<file path="src/rtl/gauss_pkg.sv">
// Shared types and frame geometry for the Gaussian filter video path.
package gauss_pkg;

  localparam int H_ACTIVE   = 640;
  localparam int V_ACTIVE   = 480;
  localparam int PIXEL_SIZE = 8;
  localparam int MEM_SIZE   = 307200;
  localparam int ADDR_W     = 19;
  localparam int X_W        = $clog2(H_ACTIVE);
  localparam int Y_W        = $clog2(V_ACTIVE + 1);

  typedef enum logic [1:0] {
    CAP_IDLE,
    CAP_WAIT_SOF,
    CAP_CAPTURE,
    CAP_DONE
  } cap_state_e;

  typedef struct packed {
    logic [PIXEL_SIZE-1:0] r;
    logic [PIXEL_SIZE-1:0] g;
    logic [PIXEL_SIZE-1:0] b;
  } pixel_t;

endpackage

</file>
<file path="src/rtl/raster_counter.sv">
// Raster position tracker: x, y, linear address and line base, advanced by
// adders only. Priority: clear, origin, next line, step.
module raster_counter
  import gauss_pkg::*;
(
  input  logic              clock,
  input  logic              reset,
  input  logic              clear_i,
  input  logic              origin_i,
  input  logic              next_line_i,
  input  logic              step_i,
  output logic [X_W-1:0]    x_o,
  output logic [Y_W-1:0]    y_o,
  output logic [ADDR_W-1:0] addr_o
);

  localparam logic [ADDR_W-1:0] LINE_STEP = ADDR_W'(H_ACTIVE);

  logic [X_W-1:0]    x_q, x_d;
  logic [Y_W-1:0]    y_q, y_d;
  logic [ADDR_W-1:0] addr_q, addr_d;
  logic [ADDR_W-1:0] base_q, base_d;

  // NOTE: every combinational output gets a default first so no path leaves it unassigned (no latch).
  always_comb begin
    x_d    = x_q;
    y_d    = y_q;
    addr_d = addr_q;
    base_d = base_q;
    if (clear_i) begin
      x_d    = '0;
      y_d    = '0;
      addr_d = '0;
      base_d = '0;
    end else if (origin_i) begin
      // The sof pixel itself lands at 0, so the counter resumes at position 1.
      x_d    = X_W'(1);
      y_d    = '0;
      addr_d = ADDR_W'(1);
      base_d = '0;
    end else if (next_line_i) begin
      x_d    = '0;
      y_d    = y_q + Y_W'(1);
      base_d = base_q + LINE_STEP;
      addr_d = base_q + LINE_STEP;
    end else if (step_i) begin
      x_d    = x_q + X_W'(1);
      addr_d = addr_q + ADDR_W'(1);
    end
  end

  // NOTE: sequential state uses non-blocking assignments so all registers update together.
  always_ff @(posedge clock) begin
    if (reset) begin
      x_q    <= '0;
      y_q    <= '0;
      addr_q <= '0;
      base_q <= '0;
    end else begin
      x_q    <= x_d;
      y_q    <= y_d;
      addr_q <= addr_d;
      base_q <= base_d;
    end
  end

  assign x_o    = x_q;
  assign y_o    = y_q;
  assign addr_o = addr_q;

endmodule

</file>
<file path="src/rtl/frame_capture.sv">
// Sink-side frame writer: checks sof/eol raster framing on the filtered RGB
// stream and writes each pixel to the frame buffer at y*H_ACTIVE + x.
module frame_capture
  import gauss_pkg::*;
(
  input  logic                    clock,
  input  logic                    reset,
  input  logic                    start,
  input  logic                    in_valid,
  output logic                    in_ready,
  input  logic                    in_sof,
  input  logic                    in_eol,
  input  logic [PIXEL_SIZE-1:0]   in_r,
  input  logic [PIXEL_SIZE-1:0]   in_g,
  input  logic [PIXEL_SIZE-1:0]   in_b,
  output logic                    wr_en,
  output logic [ADDR_W-1:0]       wr_addr,
  output logic [3*PIXEL_SIZE-1:0] wr_data,
  output logic                    busy,
  output logic                    done,
  output logic                    err_sof,
  output logic                    err_eol
);

  cap_state_e        state_q;
  logic              wr_en_q;
  logic [ADDR_W-1:0] wr_addr_q;
  pixel_t            wr_data_q;
  logic              err_sof_q, err_eol_q;

  logic [X_W-1:0]    cnt_x;
  logic [Y_W-1:0]    cnt_y;
  logic [ADDR_W-1:0] cnt_addr;
  logic              cnt_clear, cnt_origin, cnt_next, cnt_step;

  logic   accept, at_line_end, last_line, line_done, frame_end;
  pixel_t pix_in;

  assign pix_in      = {in_r, in_g, in_b};
  assign in_ready    = (state_q == CAP_WAIT_SOF) || (state_q == CAP_CAPTURE);
  assign accept      = in_valid && in_ready;
  assign at_line_end = (cnt_x == X_W'(H_ACTIVE - 1));
  assign last_line   = (cnt_y == Y_W'(V_ACTIVE - 1));
  assign line_done   = in_eol || at_line_end;
  // Early eol on the last line ends the frame just like the final pixel does.
  assign frame_end   = (state_q == CAP_CAPTURE) && accept && !in_sof && last_line && line_done;

  always_comb begin
    cnt_clear  = 1'b0;
    cnt_origin = 1'b0;
    cnt_next   = 1'b0;
    cnt_step   = 1'b0;
    case (state_q)
      CAP_IDLE:     cnt_clear  = start;
      CAP_WAIT_SOF: cnt_origin = accept && in_sof;
      CAP_CAPTURE: begin
        if (accept) begin
          if (in_sof)         cnt_origin = 1'b1;
          else if (frame_end) cnt_clear  = 1'b1;
          else if (line_done) cnt_next   = 1'b1;
          else                cnt_step   = 1'b1;
        end
      end
      default: ;
    endcase
  end

  raster_counter u_raster (
    .clock       (clock),
    .reset       (reset),
    .clear_i     (cnt_clear),
    .origin_i    (cnt_origin),
    .next_line_i (cnt_next),
    .step_i      (cnt_step),
    .x_o         (cnt_x),
    .y_o         (cnt_y),
    .addr_o      (cnt_addr)
  );

  always_ff @(posedge clock) begin
    if (reset) begin
      state_q   <= CAP_IDLE;
      wr_en_q   <= 1'b0;
      wr_addr_q <= '0;
      wr_data_q <= '0;
      err_sof_q <= 1'b0;
      err_eol_q <= 1'b0;
    end else begin
      wr_en_q <= 1'b0;
      case (state_q)
        CAP_IDLE: begin
          if (start) begin
            state_q   <= CAP_WAIT_SOF;
            err_sof_q <= 1'b0;
            err_eol_q <= 1'b0;
          end
        end
        CAP_WAIT_SOF: begin
          if (accept && in_sof) begin
            wr_en_q   <= 1'b1;
            wr_addr_q <= '0;
            wr_data_q <= pix_in;
            state_q   <= CAP_CAPTURE;
          end
        end
        CAP_CAPTURE: begin
          if (accept) begin
            wr_en_q   <= 1'b1;
            wr_data_q <= pix_in;
            if (in_sof) begin
              wr_addr_q <= '0;
              if (cnt_addr != '0) err_sof_q <= 1'b1;
            end else begin
              wr_addr_q <= cnt_addr;
              // Flags both an early eol and a missing eol at the line end.
              if (in_eol != at_line_end) err_eol_q <= 1'b1;
              if (frame_end) state_q <= CAP_DONE;
            end
          end
        end
        default: state_q <= CAP_IDLE;
      endcase
    end
  end

  assign wr_en   = wr_en_q;
  assign wr_addr = wr_addr_q;
  assign wr_data = wr_data_q;
  assign busy    = in_ready;
  assign done    = (state_q == CAP_DONE);
  assign err_sof = err_sof_q;
  assign err_eol = err_eol_q;

endmodule

</file>
<file path="config.mk">
export PLATFORM = asap7
export DESIGN_NAME = frame_capture
export DESIGN_NICKNAME = d
export VERILOG_FILES = /design/src/rtl/gauss_pkg.sv /design/src/rtl/raster_counter.sv /design/src/rtl/frame_capture.sv
export SDC_FILE = /design/constraint.sdc
export NUM_CORES = 1
export LEC_CHECK = 0
export BUFFER_PORTS_ARGS = -buffer_cell BUFx2_ASAP7_75t_R
export CORE_UTILIZATION = 59
export CORNER = WC
export CTS_BUF_LIST = BUFx8_ASAP7_75t_R
export CTS_CLUSTER_DIAMETER = 8
export CTS_CLUSTER_SIZE = 20
export DETAILED_ROUTE_END_ITERATION = 12
export PLACE_DENSITY = 0.88
export REMOVE_ABC_BUFFERS = 1
export SYNTH_ARGS = -nofsm -noshare
export SYNTH_HDL_FRONTEND = slang
export SYNTH_SLANG_ARGS = --single-unit
</file>
<file path="constraint.sdc">
# times in ps, capacitances in fF
create_clock -name clock -period 590 [get_ports clock]
set_input_delay 29.5 -clock clock [delete_from_list [all_inputs] [get_ports clock]]
set_output_delay 29.5 -clock clock [all_outputs]
set_load 0.5 [all_outputs]
</file>
# [After elaboration in Yosys (flattened, before gate mapping)]
# Cells that the tools add are included.
[classes] n_eq_ne=14 reduce_logical=22 muxes=48 add_sub_neg=4
[ops] operator="two-way mux 19 bit" count=5
[ops] operator="two-way mux 24 bit" count=2
[ops] operator="case mux 24 bit (2 select lines)" count=1
[ops] operator="case mux 19 bit (2 select lines)" count=1
[ops] operator="two-way mux 1 bit" count=28
[ops] operator="adder 19 x 1 -> 19 bit (second input constant)" count=1
[ops] operator="adder 19 x 10 -> 19 bit (second input constant)" count=1
[ops] operator="nonzero test 19 bit" count=1
[ops] operator="AND reduction 5 bit" count=3
[ops] operator="adder 10 x 1 -> 10 bit (second input constant)" count=1
[ops] operator="equality test 10 bit (second input constant)" count=1
[ops] operator="two-way mux 2 bit" count=5
[ops] operator="!= test 2 bit (second input constant)" count=5
[ops] operator="case mux 1 bit (2 select lines)" count=5
[ops] operator="adder 9 x 1 -> 9 bit (second input constant)" count=1
[ops] operator="equality test 9 bit (second input constant)" count=1
[ops] operator="logical AND 1 bit" count=6
[ops] operator="!= test 2 x 1 -> 1 bit (second input constant)" count=3
[ops] operator="case mux 2 bit (3 select lines)" count=1
[ops] operator="nonzero test 2 bit" count=3
[ops] operator="equality test 2 bit (second input constant)" count=2
[ops] operator="OR reduction 4 bit" count=1
[ops] operator="AND reduction 3 bit" count=1
[ops] operator="nonzero test 3 bit" count=1
[ops] operator="7 further kinds" count=8
[word_totals] ff_bits=105 out_inout_bits=49 in_bits=30

# [Longest topological paths before layout]
# Gate-level depths: netlist of run 1.
[depth] depth_word=14 ltp_mapped=9 ltp_nobuf=6

# [Hierarchy]
# From an unflattened synthesis of run 1, not the netlist that was laid out.
[hier_totals] cells_unflattened=528 area_unflattened_um2=67.068
[by_module_without_submodules] module="raster_counter" area_per_inst_um2=39.045 seq_area_each_um2=14.580 cells_per_inst=313 instances=1
[by_module_without_submodules] module="frame_capture" area_per_inst_um2=28.023 seq_area_each_um2=13.997 cells_per_inst=215 instances=1

# [Least setup slack after synthesis of run 1]
# No wires, ideal clock.
[synth_timing] path_type="reg-to-reg" from="register u_raster.y_q[3] (netlist: u_raster.y_o[3])" to="register u_raster.addr_q[7] (netlist: u_raster.addr_o[7])" path_buffers=3 t_required_ps=562.4 period_less_slack_ps=509.0 arrival_time_ps=481.4 setup_slack_ps=81.0 stages_incl_launch_ff=9 setup_time_ps=27.6 cell_sequence="DFFHQNx1 OR5x1 OR5x1 BUFx6f NAND2x1 BUFx2 OA21x2 OA211x2 BUFx2"
[synth_between] elab_chain_len=8
[synth_rtl] element="start, declared" line="raster_counter.sv:20" source="logic [Y_W-1:0] y_q, y_d;"
[synth_rtl] element="start signal, assigned" line="raster_counter.sv:61" source="y_q <= y_d;"
[synth_rtl] element="equality test 9 bit *" line="frame_capture.sv:43" source="assign last_line = (cnt_y == Y_W'(V_ACTIVE - 1));"
[synth_rtl] element="logical AND 1 bit * (2 in series)" line="frame_capture.sv:46" source="assign frame_end = (state_q == CAP_CAPTURE) && accept && !in_sof && last_line && line_done;"
[synth_rtl] element="two-way mux 1 bit" line="frame_capture.sv:59" source="else if (frame_end) cnt_clear = 1'b1;"
[synth_rtl] element="two-way mux 1 bit" line="frame_capture.sv:58" source="if (in_sof) cnt_origin = 1'b1;"
[synth_rtl] element="two-way mux 1 bit" line="frame_capture.sv:57" source="if (accept) begin"
[synth_rtl] element="case mux 1 bit (2 select lines) or two-way mux 1 bit (tied branches)" line="frame_capture.sv:53" source="case (state_q)"
[synth_rtl] element="OR reduction 3 bit (no source line), or another cell as far along"
[synth_rtl] element="end signal, assigned" line="raster_counter.sv:62" source="addr_q <= addr_d;"
[synth_rtl] element="end, declared" line="raster_counter.sv:21" source="logic [ADDR_W-1:0] addr_q, addr_d;"
# Every way passes the cells marked *; elsewhere a longest branch is shown, timed or not.
# A chain may end at the register's enable or synchronous reset.

# [Worst setup path after layout of run 1]
[layout_timing] from="register state_q[1]" to="register u_raster.addr_q[10] (netlist: u_raster.addr_o[10])"
[layout_between] elab_chain_len=12
[layout_rtl] element="start, declared" line="frame_capture.sv:25" source="cap_state_e state_q;"
[layout_rtl] element="start signal, assigned" line="frame_capture.sv:82" source="state_q <= CAP_IDLE;"
[layout_rtl] element="start signal, assigned" line="frame_capture.sv:93" source="state_q <= CAP_WAIT_SOF;"
[layout_rtl] element="start signal, assigned" line="frame_capture.sv:103" source="state_q <= CAP_CAPTURE;"
[layout_rtl] element="equality test 2 x 1 -> 1 bit or equality test 2 bit (tied branches)" line="frame_capture.sv:40, frame_capture.sv:53, frame_capture.sv:46"
[layout_rtl] element="logical OR 1 bit" line="frame_capture.sv:40" source="assign in_ready = (state_q == CAP_WAIT_SOF) || (state_q == CAP_CAPTURE);"
[layout_rtl] element="logical AND 1 bit" line="frame_capture.sv:41" source="assign accept = in_valid && in_ready;"
[layout_rtl] element="logical AND 1 bit (4 in series)" line="frame_capture.sv:46"
[layout_rtl] element="two-way mux 1 bit" line="frame_capture.sv:59"
[layout_rtl] element="two-way mux 1 bit" line="frame_capture.sv:58"
[layout_rtl] element="two-way mux 1 bit" line="frame_capture.sv:57"
[layout_rtl] element="case mux 1 bit (2 select lines) or two-way mux 1 bit (tied branches)" line="frame_capture.sv:53"
[layout_rtl] element="OR reduction 3 bit (no source line), or another cell as far along"
# Parallel ways exist; a longest one is shown, timed or not.

==> summary.md, run 1 <==
| Metric | Value |
|---|---|
| # resized after CTS | 0 |
| Initial Util | 0.5993 |
| Worst-Margin Slew | 232.9 ps |
| Crit path time final | 562.2 ps |
| Core Region | between 100 and 150 sq um |
| FFs w/ async S/R, synth | 0 |
| Post-CTS Setup Repair Bufs | 0 |
| P_leak | 1078 nW |
| CP Max Fanout | 33 |
| Post-Route Skew | 5.476 ps |
| Die width | about 13 microns |
| Nets | 642 |
| Final Cell Area | 78.44 sq um |
| Wire length per cell | about 1.8 microns |
| Synth area leader | DFFHQNx1 |
| Max_slew headroom | 0.2722 |
| Site Rows | 40 |
| FF/Latch Area | between 20 and 30 sq um |
| Cell area power density | 3673 nW/um^2 |
| Clk slew on worst S/H paths | 26 ps |
| Final Hold Vio Count | 0 |
| Multi-input gate area | between 30 and 40 sq um |
| Drt drc | 0 |
| # clock sinks | 98 |
| M2 WL | approximately 470 microns |
| Io pins | 79 |
| Share of post-route cells with drive strength above 1 | 0.4019 |
| Yosys cell types | 33 |
| CTS tree | done |
| Outcome | complete, no violations |
| Yosys warning total | 1 |
| DR vias/cell | 6.945 |
| PortBufs | about 80 |
| Fill count | ~530 |
| Global Route Usage Sum | 0.09223 |
| Post-DP Area | around 74 sq um |
| Critical Path End Type | flip-flop |
| Startpoint types | flip-flop |
| RSZ-0062 raised after global routing | no |
| Via count | 4841 |
| Htree depth | 3 |
| Fin. max-slew vios | 0 |
| First-pass GRT wire length | 2043 microns |
| Gpl congestion | 0.5869 |
| Clock latency on the worst-skew pair | 79 ps |
| Top-area cell type share of the netlist area | 0.4068 |
| Post-synthesis sequential area ratio | 0.4068 |
| VDD IR max | 2.876 mV |
| Dominant cells by area after synthesis | DFFHQNx1, BUFx2, OA211x2 |
| M4 wire len | 114 microns |
| Req. time, crit path | 664 ps |
| Final antenna-violating net count | 0 |
| Synthesized area | roughly 70 sq um |
| Initial DRC Count | 188 |
| Setup violations, final | 0 |
| Layout area overhead | 11.67% |
| Tcrit/Tclk final | 0.9529 |
| Antenna cells | 0 |
| Pin count of the biggest net entering global routing | 50 |
| Drt first pass iters | 4 |
| Hold Path Class | primary input to flip-flop |
| Max Root-Sink Buffers | 2 |
| Commonest cells in the netlist | DFFHQNx1, INVx1, BUFx2 |
| Post-Syn Area per Cell | 0.1277 sq um |
| Setup tns final | 0 ps |
| CTS Buf Count | 9 |
| Max-cap violation count | 0 |
| Critical Path AT | 636 ps |
| Top FF cell, synth | DFFHQNx1 |
| Die area | 166.7 sq um |
| Mapped Cells | between 500 and 600 |
| Die Ht | around 13 microns |
| Top-count cell post-synth | DFFHQNx1 |
| FMAX | 1779 MHz |
| M3 WL | 624 microns |
| Root Driver | BUFx8 |
| Crit Path Class | flip-flop to flip-flop |
| FF+latch count, synth | 98 |
| Final HPWL DP | slightly below 900 microns |
| DRT Wirelength | 1259 microns |
| Remaining Overflow, GRT | 0 |
| Number of global-route vias before repair | between 4000 and 5000 |
[worst paths after layout]
check,from,depth (start not counted),endpoint,slack [ps]
worst min-delay path,reset,4,wr_en$_SDFF_PP0_,24
worst max-delay path,state_q[1]$_SDFFE_PP0P_,7,u_raster.addr_o[10]$_SDFFE_PP0P_,28
worst min register to register,wr_addr[11]$_SDFFE_PP0P_,1,wr_addr[11]$_SDFFE_PP0P_,78
worst max register to register,state_q[1]$_SDFFE_PP0P_,7,u_raster.addr_o[10]$_SDFFE_PP0P_,28
[cell type report]
type | count | area share
flip-flops and latches | 98 | 0.3643
clock inverters | 6 | 0.005204
clock buffers | 10 | 0.02230
repair buffers | 114 | 0.1072
inverters | 79 | 0.04424
well taps | 80 | 0.02974
multi-input cells | 310 | 0.4270
[metrics by stage]
step | instances | power (mW) | util | hold slack (ps) | setup WS, ps
6_report | 697 | 0.2881 | 0.6692 | 23.78 | 27.77
5_1_grt | 697 | 0.2953 | 0.6692 | 21.82 | 5.975
4_1_cts | 689 | 0.2879 | 0.6642 | 0.1107 | 35.28
2_1_floorplan | 487 | 0.1835 | - | 20.82 | -129.6
3_3_place_gp | 654 | 0.1911 | 0.6340 | 59.63 | 49.97
3_5_place_dp | 654 | 0.1915 | 0.6340 | 60.22 | 39.72
[cell usage in the layout, fill, tap and decap left out, types with 2 or more instances in the layout]
cell and n:
OAI22x1 19, XOR2x2 12, AND4x1 11, AO32x1 4
AND2x2 28, XNOR2x2 14, BUFx2 111, OA211x2 35
DFFHQNx1 98, AO31x2 2, AND5x1 4, NOR2x1 12
INVx2 2, AOI21x1 5, BUFx5 2, AO221x1 2
OAI21x1 11, NAND2x1 38, OR3x1 24, BUFx8 10
AND3x1 23, AO21x1 19, AOI211x1 3, OR2x2 10
OR4x1 8, INVx1 80, OR5x1 6, OA21x2 14
[critical path, stage by stage (launching register included)]
cell and delay [ps]:
DFFHQNx1 111, INVx1 58, AND5x1 72, AO31x2 77
AOI211x1 54, BUFx3 73, OA211x2 80, OA21x2 28
[registers in the layout, summed over array words and instances, names as in the netlist]
signal,flops
wr_data,24
u_raster.addr_o,19
wr_addr,19
u_raster.base_q,12
u_raster.x_o,10
u_raster.y_o,9
state_q,2
err_eol,1
err_sof,1
wr_en,1
[power breakdown]
group | switching (mW) | internal, mW | total (mW)
Clock | 0.0515 | 0.0480 | 0.0995
Sequential | 0.00217 | 0.159 | 0.162
Combinational | 0.0127 | 0.0135 | 0.0271
[cell families after synthesis]
kind of cell | share of synthesized area
buffers and inverters | 0.1166
AOI/OAI and AO/OA | 0.1984
DFF | 0.4068
and+or+nand+nor | 0.2188
xor gates and xnor gates | 0.05936
[per-layer routing]
| metal | share of wire | track usage |
|---|---|---|
| M5 | 0.044 | 0.03180 |
| M4 | 0.091 | 0.02670 |
| M6 | 0 | 0 |
| M2 | 0.37 | 0.2023 |
| M3 | 0.50 | 0.1892 |
| M7 | 0 | 0 |
[repair_timing]
item | CTS | global route
hold buffers | 19 | 8
endpoints found under the setup margin | 0 | 0
hold endpoints to repair | 18 | 8
(Power assumes the default switching activity.)
==> run 2, diff against run 1 <==
--- a/config.mk
+++ b/config.mk
@@ -5,8 +5,9 @@
 export SDC_FILE = /design/constraint.sdc
 export NUM_CORES = 1
 export LEC_CHECK = 0
+export ABC_AREA = 1
 export BUFFER_PORTS_ARGS = -buffer_cell BUFx2_ASAP7_75t_R
-export CORE_UTILIZATION = 59
+export CORE_UTILIZATION = 60
 export CORNER = WC
 export CTS_BUF_LIST = BUFx8_ASAP7_75t_R
 export CTS_CLUSTER_DIAMETER = 8
==> run 2 against run 1 <==
Effect of this change:
- non-clock buffer count is 3 lower
- critical path type unchanged
- count of clock-buffer cells in the layout rose by 1
- design area grew 14%
- sequential share of layout area shrank 4.5 points
- critical path depth increased by 3
- flip-flop and latch count stayed put
- sequential power barely moved
- register-to-register slack improved by 30 ps
- critical endpoint is now u_raster.base_q[10]$_SDFFE_PP0P_
- clock skew is 0.16 ps lower
==> summary.md, run 2 <==
| Metric | Value |
|---|---|
| Io pins | 79 (unchanged) |
| Tcrit/Tclk final | 0.9015 (was 0.9529) |
| Largest register FFs | 24 (unchanged) |
| RSZ-0062 raised after global routing | no (unchanged) |
| First-pass GRT wire length | 2424 microns (was 2043 microns) |
| Number of global-route vias before repair | 5266 (was 4533) |
| Worst-Margin Slew | 214.8 ps (was 232.9 ps) |
| Post-CTS Setup Repair Bufs | 0 (unchanged) |
| Synth area leader | DFFHQNx1 (unchanged) |
| Global Route Usage Sum | 0.09567 (was 0.09223) |
| Commonest cells in the netlist | INVx1, DFFHQNx1, NOR2x1 (was DFFHQNx1, INVx1, BUFx2) |
| Root Driver | BUFx8 (unchanged) |
| Top-count cell post-synth | INVx1 (was DFFHQNx1) |
| Gpl congestion | 0.5661 (was 0.5869) |
| Fill count | 606 (was 526) |
| Drt drc | 0 (unchanged) |
| DRT Wirelength | 1484 microns (was 1259 microns) |
| Clock latency on the worst-skew pair | 79 ps (about the same) |
| CTS Buf Count | 9 (unchanged) |
| Startpoint types | flip-flop (unchanged) |
| Commonest cells after routing, fill and taps aside | INVx1, BUFx2, DFFHQNx1, NOR2x1, NAND2x1 (was BUFx2, DFFHQNx1, INVx1, NAND2x1, OA211x2) |
| DR vias/cell | 6.732 (was 6.945) |
| Mapped Cells | 689 (was 550) |
| FMAX | 1880 MHz (was 1779 MHz) |
| CP Max Fanout | 16 (was 33) |
| FFs w/ async S/R, synth | 0 (unchanged) |
| Crit Path Class | flip-flop to flip-flop (unchanged) |
| Outcome | complete, no violations (unchanged) |
| Layout area overhead | 8.973% (was 11.67%) |
| Critical Path AT | 606 ps (was 636 ps) |
| Initial Util | 0.6071 (was 0.5993) |
| Nets | 772 (was 642) |
| Fin. max-slew vios | 0 (unchanged) |
| Post-route core utilization | 0.6616 (was 0.6692) |
| Critical Path End Type | flip-flop (unchanged) |
| Remaining Overflow, GRT | 0 (unchanged) |
| PortBufs | 78 (unchanged) |
| Core Region | 135.4 sq um (was 117.2 sq um) |
| Clk slew on worst S/H paths | 28 ps (was 26 ps) |
| Htree depth | 3 (unchanged) |
| Post-Syn Area per Cell | 0.1193 sq um (was 0.1277 sq um) |
| Drt first pass iters | 4 (unchanged) |
| Req. time, crit path | 664 ps (about the same) |
| # clock sinks | 98 (unchanged) |
| Max-cap violation count | 0 (unchanged) |
| Share of post-route cells with drive strength above 1 | 0.2972 (was 0.4019) |
| Setup violations, final | 0 (unchanged) |
| Post-synthesis sequential area ratio | 0.3476 (was 0.4068) |
| Cell area power density | 3329 nW/um^2 (was 3673 nW/um^2) |
| CTS tree | done (unchanged) |
| Top FF cell, synth | DFFHQNx1 (unchanged) |
| Via count | 5608 (was 4841) |
| Die area | 187.8 sq um (was 166.7 sq um) |
| Pin count of the biggest net entering global routing | 38 (was 50) |
| Initial DRC Count | 75 (was 188) |
| Final HPWL DP | 1086 microns (was 889.3 microns) |
| FF+latch count, synth | 98 (unchanged) |
| VDD IR max | 1.857 mV (was 2.876 mV) |
| Final antenna-violating net count | 0 (unchanged) |
| Yosys cell types | 34 (was 33) |
| Crit path time final | 531.9 ps (was 562.2 ps) |
| Max_slew headroom | 0.3286 (was 0.2722) |
| Final Hold Vio Count | 0 (unchanged) |
| Top-area cell type share of the netlist area | 0.3476 (was 0.4068) |
| Antenna cells | 0 (unchanged) |
| Hold slack | 14.32 ps (was 23.78 ps) |
| Dominant cells by area after synthesis | DFFHQNx1, NOR2x1, NAND2x1 (was DFFHQNx1, BUFx2, OA211x2) |
| P_leak | 1141 nW (was 1078 nW) |
| Max Root-Sink Buffers | 2 (unchanged) |
| Yosys warning total | 1 (unchanged) |
| Die Ht | 13.71 microns (was 12.91 microns) |
| Site Rows | 43 (was 40) |
| Hold Path Class | primary input to flip-flop (unchanged) |
| Wire length per cell | 1.782 microns (was 1.806 microns) |
| Die width | 13.71 microns (was 12.91 microns) |
| Synthesized area | 82.22 sq um (was 70.25 sq um) |
| Post-Route Skew | 5.318 ps (was 5.476 ps) |
[run 2: what timing repair did]
| item | 4_1_cts | 5_1_grt |
|---|---|---|
| setup endpoints to repair | 0 | 0 |
| hold buffers | 14 | 10 |
| gates resized for setup | 0 | 0 |
| hold endpoints to repair | 14 | 10 |
[run 2: area by class of cell]
| class | instances | area (sq um) | area share |
|---|---|---|---|
| repair buffers | 111 | 8.281 | 0.09243 |
| inverters | 110 | 4.943 | 0.05517 |
| flip-flops and latches | 98 | 28.58 | 0.3190 |
| clock buffers | 11 | 1.925 | 0.02148 |
| multi-input cells | 412 | 43.00 | 0.4799 |
| clock inverters | 5 | 0.3645 | 0.004068 |
| well taps | 86 | 2.508 | 0.02799 |
[run 2: power by group]
| part | switching (mW) | total [mW] | internal (mW) |
|---|---|---|---|
| sequential | 0.00255 | 0.162 | 0.160 |
| combinational | 0.0166 | 0.0311 | 0.0137 |
| clock | 0.0525 | 0.105 | 0.0522 |
[run 2: cell families (layout without fill, tap and decap cells)]
family | Yosys count | in the layout | share of synthesized area
buf+inv | 179 | 237 | 0.1295
xor+xnor | 20 | 20 | 0.03919
flops | 98 | 98 | 0.3476
simple gates | 245 | 245 | 0.2802
compound gates | 147 | 147 | 0.2036
[run 2: path summary, 6_finish.rpt]
path / start / endpoint / slack [ps] / depth (start not counted)
max reg2reg: state_q[1]$_SDFFE_PP0P_ / u_raster.base_q[10]$_SDFFE_PP0P_ / 58 / 10
min reg2reg: err_eol$_SDFFE_PP0P_ / err_eol$_SDFFE_PP0P_ / 81 / 1
min: in_valid / err_sof$_SDFFE_PP0P_ / 14 / 4
max: state_q[1]$_SDFFE_PP0P_ / u_raster.base_q[10]$_SDFFE_PP0P_ / 58 / 10
[run 2: per-stage QoR]
step	power, mW	cells	area, sq um	TNS (ps)	setup WS, ps
after global placement	0.1959	793	85.56	0	82.18
after global routing	0.3052	833	89.59	0	35.94
after CTS	0.2977	823	88.87	0	64.54
after detailed placement	0.1964	793	85.56	0	69.95
final	0.2983	833	89.59	0	58.10
after floorplan	0.1870	620	76.52	-4042	-171.0
[run 2: routing by layer]
metal	global-route usage	routed length [microns]	vias to the layer above	share of wire
M2	0.2137	555	2975	0.37
M7	0	0	-	0
M6	0	1	0	0.00067
M5	0.02955	38	2	0.026
M3	0.2028	770	331	0.52
M1	-	-	2258	-
M4	0.01665	118	42	0.080
[run 2: critical path, cell delays in order, from the launching register on]
cell	delay, ps
DFFHQNx1	114
INVx2	32
NAND2x2	36
NOR2x2	44
INVx4	25
AOI21x1	34
NAND2x2	78
BUFx6f	63
NOR2x1	28
AO21x1	37
AND2x2	29
